`src/rtl/seq_pkg.sv`:
```
// seq_pkg: definitions shared by sequence_loader and the sequence processor.
//   ADDR_W       - memory byte address width
//   LEN_W        - sequence length (word count) width
//   CRED_DEFAULT - default credibility byte
//   seq_state_t  - 4-bit state encoding
package seq_pkg;

    localparam int unsigned ADDR_W = 16;
    localparam int unsigned LEN_W  = 10;

    localparam logic [7:0] CRED_DEFAULT = 8'd0;

    typedef enum logic [3:0] {
        ST_IDLE       = 4'd0,
        ST_WAIT_BYTE  = 4'd1,
        ST_WR_VALUE   = 4'd2,
        ST_WR_CRED    = 4'd3,
        ST_PROC_START = 4'd4,
        ST_PROC_WAIT  = 4'd5,
        ST_DONE       = 4'd6
    } seq_state_t;

endpackage

```
`src/rtl/seq_word_addr.sv`:
```
// seq_word_addr: byte address of one half of a value/credibility word pair.
//   base_i   - region base byte address
//   idx_i    - word index
//   offset_i - 0 selects the value byte, 1 selects the credibility byte
//   addr_o   - base_i + 2*idx_i + offset_i, modulo 2^ADDR_W
module seq_word_addr
    import seq_pkg::*;
(
    input  logic [ADDR_W-1:0] base_i,
    input  logic [LEN_W-1:0]  idx_i,
    input  logic              offset_i,
    output logic [ADDR_W-1:0] addr_o
);

    // 2*idx + offset is just idx with offset appended as the LSB.
    assign addr_o = base_i + {{(ADDR_W-LEN_W-1){1'b0}}, idx_i, offset_i};

endmodule

```
`src/rtl/sequence_loader.sv`:
```
// sequence_loader: accepts K stream bytes over valid/ready and writes each as a
// value/credibility pair into byte memory (value at base+2i, credibility at
// base+2i+1). With SEQ_LOADER_AUTO_START_EN defined it then launches the
// sequence processor over the region and waits for its done level.
//   I_CLOCK/I_RESET       - clock, asynchronous active-high reset
//   I_START, I_ADD, I_K   - start level, base address, word count
//   I_S_DATA/I_S_VALID    - input stream; O_S_READY accepts
//   O_MEMORY_*            - memory port (ownership, address, write data/strobe)
//   O_PROC_START/I_PROC_DONE - processor handshake (tied off when macro undefined)
//   O_BUSY, O_WORD_COUNT, O_DONE - status
// Every output is registered from the next-state value.
module sequence_loader
    import seq_pkg::*;
#(
    parameter logic [7:0] CRED_INIT = CRED_DEFAULT
) (
    input  logic              I_CLOCK,
    input  logic              I_RESET,
    input  logic              I_START,
    input  logic [ADDR_W-1:0] I_ADD,
    input  logic [LEN_W-1:0]  I_K,
    input  logic [7:0]        I_S_DATA,
    input  logic              I_S_VALID,
    output logic              O_S_READY,
    output logic [ADDR_W-1:0] O_MEMORY_ADDRESS,
    output logic              O_MEMORY_ENABLE,
    output logic [7:0]        O_MEMORY_WRITE_DATA,
    output logic              O_MEMORY_WRITE_ENABLE,
    output logic              O_PROC_START,
    input  logic              I_PROC_DONE,
    output logic              O_BUSY,
    output logic [LEN_W-1:0]  O_WORD_COUNT,
    output logic              O_DONE
);

    seq_state_t        state_q, state_d;
    logic [ADDR_W-1:0] base_q, base_d;
    logic [LEN_W-1:0]  k_q, k_d;
    logic [LEN_W-1:0]  idx_q, idx_d;
    logic [ADDR_W-1:0] word_addr;

    seq_word_addr u_word_addr (
        .base_i   (base_q),
        .idx_i    (idx_q),
        .offset_i (state_q == ST_WR_VALUE),
        .addr_o   (word_addr)
    );

    always_comb begin
        state_d = state_q;
        base_d  = base_q;
        k_d     = k_q;
        idx_d   = idx_q;
        case (state_q)
            ST_IDLE: begin
                if (I_START) begin
                    base_d = I_ADD;
                    k_d    = I_K;
                    idx_d  = '0;
                    if (I_K != '0) begin
                        state_d = ST_WAIT_BYTE;
                    end else begin
`ifdef SEQ_LOADER_AUTO_START_EN
                        state_d = ST_PROC_START;
`else
                        state_d = ST_DONE;
`endif
                    end
                end
            end
            ST_WAIT_BYTE: begin
                if (I_S_VALID && O_S_READY) begin
                    state_d = ST_WR_VALUE;
                end
            end
            ST_WR_VALUE: begin
                state_d = ST_WR_CRED;
            end
            ST_WR_CRED: begin
                idx_d = LEN_W'(idx_q + 1'b1);
                if (idx_d == k_q) begin
`ifdef SEQ_LOADER_AUTO_START_EN
                    state_d = ST_PROC_START;
`else
                    state_d = ST_DONE;
`endif
                end else begin
                    state_d = ST_WAIT_BYTE;
                end
            end
`ifdef SEQ_LOADER_AUTO_START_EN
            ST_PROC_START: begin
                state_d = ST_PROC_WAIT;
            end
            ST_PROC_WAIT: begin
                // Done is only looked at here, so the start level has already
                // been high for the whole PROC_START cycle.
                if (I_PROC_DONE) begin
                    state_d = ST_DONE;
                end
            end
`endif
            ST_DONE: begin
                if (!I_START) begin
                    state_d = ST_IDLE;
                end
            end
            default: begin
                state_d = ST_IDLE;
            end
        endcase
    end

    always_ff @(posedge I_CLOCK or posedge I_RESET) begin
        if (I_RESET) begin
            state_q               <= ST_IDLE;
            base_q                <= '0;
            k_q                   <= '0;
            idx_q                 <= '0;
            O_S_READY             <= 1'b0;
            O_MEMORY_ADDRESS      <= '0;
            O_MEMORY_ENABLE       <= 1'b0;
            O_MEMORY_WRITE_DATA   <= '0;
            O_MEMORY_WRITE_ENABLE <= 1'b0;
            O_BUSY                <= 1'b0;
            O_DONE                <= 1'b0;
        end else begin
            state_q               <= state_d;
            base_q                <= base_d;
            k_q                   <= k_d;
            idx_q                 <= idx_d;
            O_S_READY             <= (state_d == ST_WAIT_BYTE);
            O_MEMORY_ENABLE       <= (state_d inside {ST_WAIT_BYTE, ST_WR_VALUE, ST_WR_CRED});
            O_MEMORY_WRITE_ENABLE <= (state_d inside {ST_WR_VALUE, ST_WR_CRED});
            O_BUSY                <= (state_d != ST_IDLE);
            O_DONE                <= (state_d == ST_DONE);
            // The write-data register doubles as the captured stream byte.
            if (state_d == ST_WR_VALUE) begin
                O_MEMORY_WRITE_DATA <= I_S_DATA;
                O_MEMORY_ADDRESS    <= word_addr;
            end else if (state_d == ST_WR_CRED) begin
                O_MEMORY_WRITE_DATA <= CRED_INIT;
                O_MEMORY_ADDRESS    <= word_addr;
            end
        end
    end

    assign O_WORD_COUNT = idx_q;

`ifdef SEQ_LOADER_AUTO_START_EN
    logic proc_start_q;

    always_ff @(posedge I_CLOCK or posedge I_RESET) begin
        if (I_RESET) begin
            proc_start_q <= 1'b0;
        end else begin
            proc_start_q <= (state_d inside {ST_PROC_START, ST_PROC_WAIT});
        end
    end

    assign O_PROC_START = proc_start_q;
`else
    logic unused_proc_done;

    assign unused_proc_done = I_PROC_DONE;
    assign O_PROC_START     = 1'b0;
`endif

endmodule

```
`config.mk`:
```
export PLATFORM = asap7
export DESIGN_NAME = sequence_loader
export DESIGN_NICKNAME = d
export VERILOG_FILES = /design/src/rtl/seq_pkg.sv /design/src/rtl/seq_word_addr.sv /design/src/rtl/sequence_loader.sv
export SDC_FILE = /design/constraint.sdc
export NUM_CORES = 1
export LEC_CHECK = 0
export BUFFER_PORTS_ARGS = -buffer_cell BUFx2_ASAP7_75t_R
export CAP_MARGIN = 30
export CORE_MARGIN = 1.2
export CORE_UTILIZATION = 30
export CORNER = WC
export CTS_CLUSTER_DIAMETER = 8
export DETAILED_ROUTE_END_ITERATION = 12
export GPL_TIMING_DRIVEN = 0
export PLACE_DENSITY = 0.47
export SLEW_MARGIN = 10
export SYNTH_ARGS = -nofsm -noshare
export SYNTH_HDL_FRONTEND = slang
export SYNTH_SLANG_ARGS = --single-unit
```
`constraint.sdc`:
```
# times in ps, capacitances in fF
create_clock -name I_CLOCK -period 660 [get_ports I_CLOCK]
set_input_delay 33 -clock I_CLOCK [delete_from_list [all_inputs] [get_ports I_CLOCK]]
set_output_delay 33 -clock I_CLOCK [all_outputs]
set_load 1 [all_outputs]
```
==> metrics.csv <==
stage,metric,value,unit
status,outcome,"complete, no violations",
worst_setup_path,cp.required,724,ps
timing,worst_pin_slew,112,ps
timing,skew,7.29,ps
synthesis,ys_seq_area_share,43.5,%
cts,cts-root-buf,BUFx4,
job,max_cap_viol_count,0,
cells_and_area,num-nets-final,688,
route,ant_nets,0,
grt,gr-total-overflow,0,
grt,grt_pass1_vias,4308,
grt,track_usage,6.26,%
die,die_h,16.4,microns
worst_setup_path,cp.arrival,703,ps
worst_setup_path,endpoint_kind,flop,
die,rows,51,
cts,h-tree-depth,3,
place,dpl.cell_count,653,
die,placeableCoreArea,191,sq um
timing,period_needed,640,ps
route,routedWlPerCell,1.76,microns
cells_and_area,diodes,0,
cells_and_area,final_common_cell,BUFx2,
place,gp_congestion,0.533,
timing,final_hold_viol_count,0,
cts,cts_buffers,9,
synthesis,ys_ff_latch,67,
synthesis,synth_top_area_share,43.5,%
hold_path,hold_path_class,in2reg,
route,drc_errors,0,
die,ios,79,
cells_and_area,area_growth,34.2,%
worst_setup_path,r2r_start,state_q[1]$_DFF_PP0_,
synthesis,synth_top_area_cell,DFFASRHQNx1,
timing,finalCritPeriodShare,96.9,%
place,dpl_cell_area,70.5,sq um
cts,clk_pin_slew,39,ps
route,drtPass1Iterations,4,
cts,clk_latency,94,ps
route,drtIter0Drc,84,
cells_and_area,layout_common_cells,"181 x BUFx2, 67 x DFFASRHQNx1, 67 x TIEHIx1",
route,finalWirelength,1.33,mm
worst_setup_path,worst_setup_path_start_kind,flop,
timing,fmax,1.56,GHz
synthesis,synthDistinctLibCells,39,
synthesis,syn_area_per_cell,0.144,sq um
place,hpwl,1.00,mm
timing,maxSlewHeadroom,64.9,%
power_and_ir_drop,power_density,7060,nW/um^2
route,routed_via_density,5.82,
place,port_buffers,76,
worst_setup_path,worstSetupPathType,reg2reg,
worst_setup_path,cp-startpoint,state_q[1]$_DFF_PP0_,
synthesis,synth_warnings,1,
timing,setup_viol,0,
cells_and_area,stdcell_area,78.4,sq um
route,vias,4388,
synthesis,syn_area,58.4,sq um
cells_and_area,final_core_util,41.0,%
synthesis,syn_inst,407,
power_and_ir_drop,leakagePower,809,nW
die,initial_core_util,30.6,%
synthesis,synth-xor-area-share,8.56,%
synthesis,synth-adder-area-share,2.27,%
cts,clock-sinks,67,
cts,cts_buffer_depth,2,
grt,grt_max_degree,34,
cells_and_area,final_cells,754,
synthesis,synth_simple_gate_area_share,15.0,%
hold_path,holdCritStartpoint,I_S_DATA[0],
grt,grt_pass1_wl,2.13,mm
synthesis,postSynth.asyncResetShare,100,%
power_and_ir_drop,peakVddDrop,1.70,mV
synthesis,synth_ff_type,DFFASRHQNx1,
worst_setup_path,crit_fanout,2,
synthesis,synth.area.top_cells,"DFFASRHQNx1 43%, OA21x2 9.1%, NAND2x1 5.8%",
die,die_w,16.4,microns
synthesis,synth_comb_area_leader,compound AO/OA/AOI/OAI gates,
synthesis,synth_compound_gate_area_share,21.6,%
die,dieArea,268,sq um
cells_and_area,drive_gt1_share,49.8,%
timing,slew_viol_final,0,
cts,tritoncts,done,
layout make-up:
| class | count | area (sq um) |
|---|---|---|
| sequential | 67 | 25.4 |
| timing repair buffer | 163 | 12.4 |
| fill | 1040 | 113 |
| multi-input combinational | 251 | 27.7 |
| tap | 102 | 2.97 |
| buffer | 32 | 2.89 |
| tie | 68 | 2.97 |
| inverter | 55 | 2.46 |
| clock buffer | 10 | 1.09 |
| clock inverter | 6 | 0.481 |
per-layer routing:
| layer | global-route usage (%) | wire (microns) |
|---|---|---|
| M2 | 14.4 | 563 |
| M3 | 12.6 | 639 |
| M4 | 1.60 | 88 |
| M5 | 1.88 | 38 |
| M6 | 0 | 0 |
| M7 | 0 | 0 |
synth_stat cells, types with 4 or more instances:
cell type,n
AND2x2,9
AND3x1,12
AO21x1,19
BUFx2,22
BUFx3,4
BUFx6f,6
DFFASRHQNx1,67
INVx1,55
MAJx2,7
NAND2x1,39
OA21x2,52
OAI21x1,23
OR2x2,7
OR3x1,13
OR4x1,7
XNOR2x2,16
XOR2x2,13
through the flow:
step / worst slack [ps] / power (mW) / setup TNS, ps / hold WS [ps]
6_report: 20.5 / 0.553 / 0 / 19.2
4_1_cts: 0.587 / 0.556 / 0 / 16.9
2_1_floorplan: 12.9 / 0.421 / 0 / 47.8
5_1_grt: -0.672 / 0.579 / -0.672 / 14.9
3_5_place_dp: -24.4 / 0.479 / -24.4 / 49.4
3_3_place_gp: -29.1 / 0.477 / -29.1 / 73.4
flip-flops by register name, summed over array words and instances (netlist names):
name / count
O_BUSY: 1
O_MEMORY_ADDRESS: 16
O_MEMORY_ENABLE: 1
O_MEMORY_WRITE_DATA: 8
O_MEMORY_WRITE_ENABLE: 1
O_S_READY: 1
O_WORD_COUNT: 10
base_q: 16
k_q: 10
state_q: 3
worst max-delay path: stages (launching register included):
cell and delay [ps]:
DFFASRHQNx1 102, INVx1 26, AND4x1 47, BUFx2 35, AOI22x1 24, INVx2 22
FAx1 35, MAJx2 56, OA221x2 50, OR3x1 53, MAJx2 47, MAJx2 43
XNOR2x2 43, AO21x1 26
cells by family after synthesis:
family,after synthesis
AND/OR/NAND/NOR,97
XOR/XNOR,31
flip-flops,67
AO/OA/AOI/OAI,114
adder cells (fa/ha/maj),9
buffers and inverters,87
other,2
final timing paths:
| kind | cells past startpoint | slack (ps) | endpoint |
|---|---|---|---|
| min in group asynchronous | 5 | 29 | O_MEMORY_WRITE_DATA[2]$_DFFE_PP0P_ |
| max reg2reg | 13 | 20 | O_MEMORY_ADDRESS[10]$_DFFE_PP0P_ |
| max | 13 | 20 | O_MEMORY_ADDRESS[10]$_DFFE_PP0P_ |
| min reg2reg | 2 | 105 | O_MEMORY_ADDRESS[9]$_DFFE_PP0P_ |
| max in group asynchronous | 5 | 592 | k_q[1]$_DFFE_PP0P_ |
| min | 4 | 19 | O_MEMORY_WRITE_DATA[0]$_DFFE_PP0P_ |
timing repair:
item | CTS | global route
resized for setup | 2 | 0
pin swaps | 3 | 3
hold endpoints to repair | 101 | 0
hold buffers | 71 | 0
endpoints found under the setup margin | 1 | 1
setup buffers | 11 | 3
power breakdown:
part	switching (mW)	internal, mW	leakage (nW)
Sequential	0.0312	0.152	165
Clock	0.0368	0.0265	25.6
Combinational	0.135	0.171	618
(Power assumes the default switching activity.)
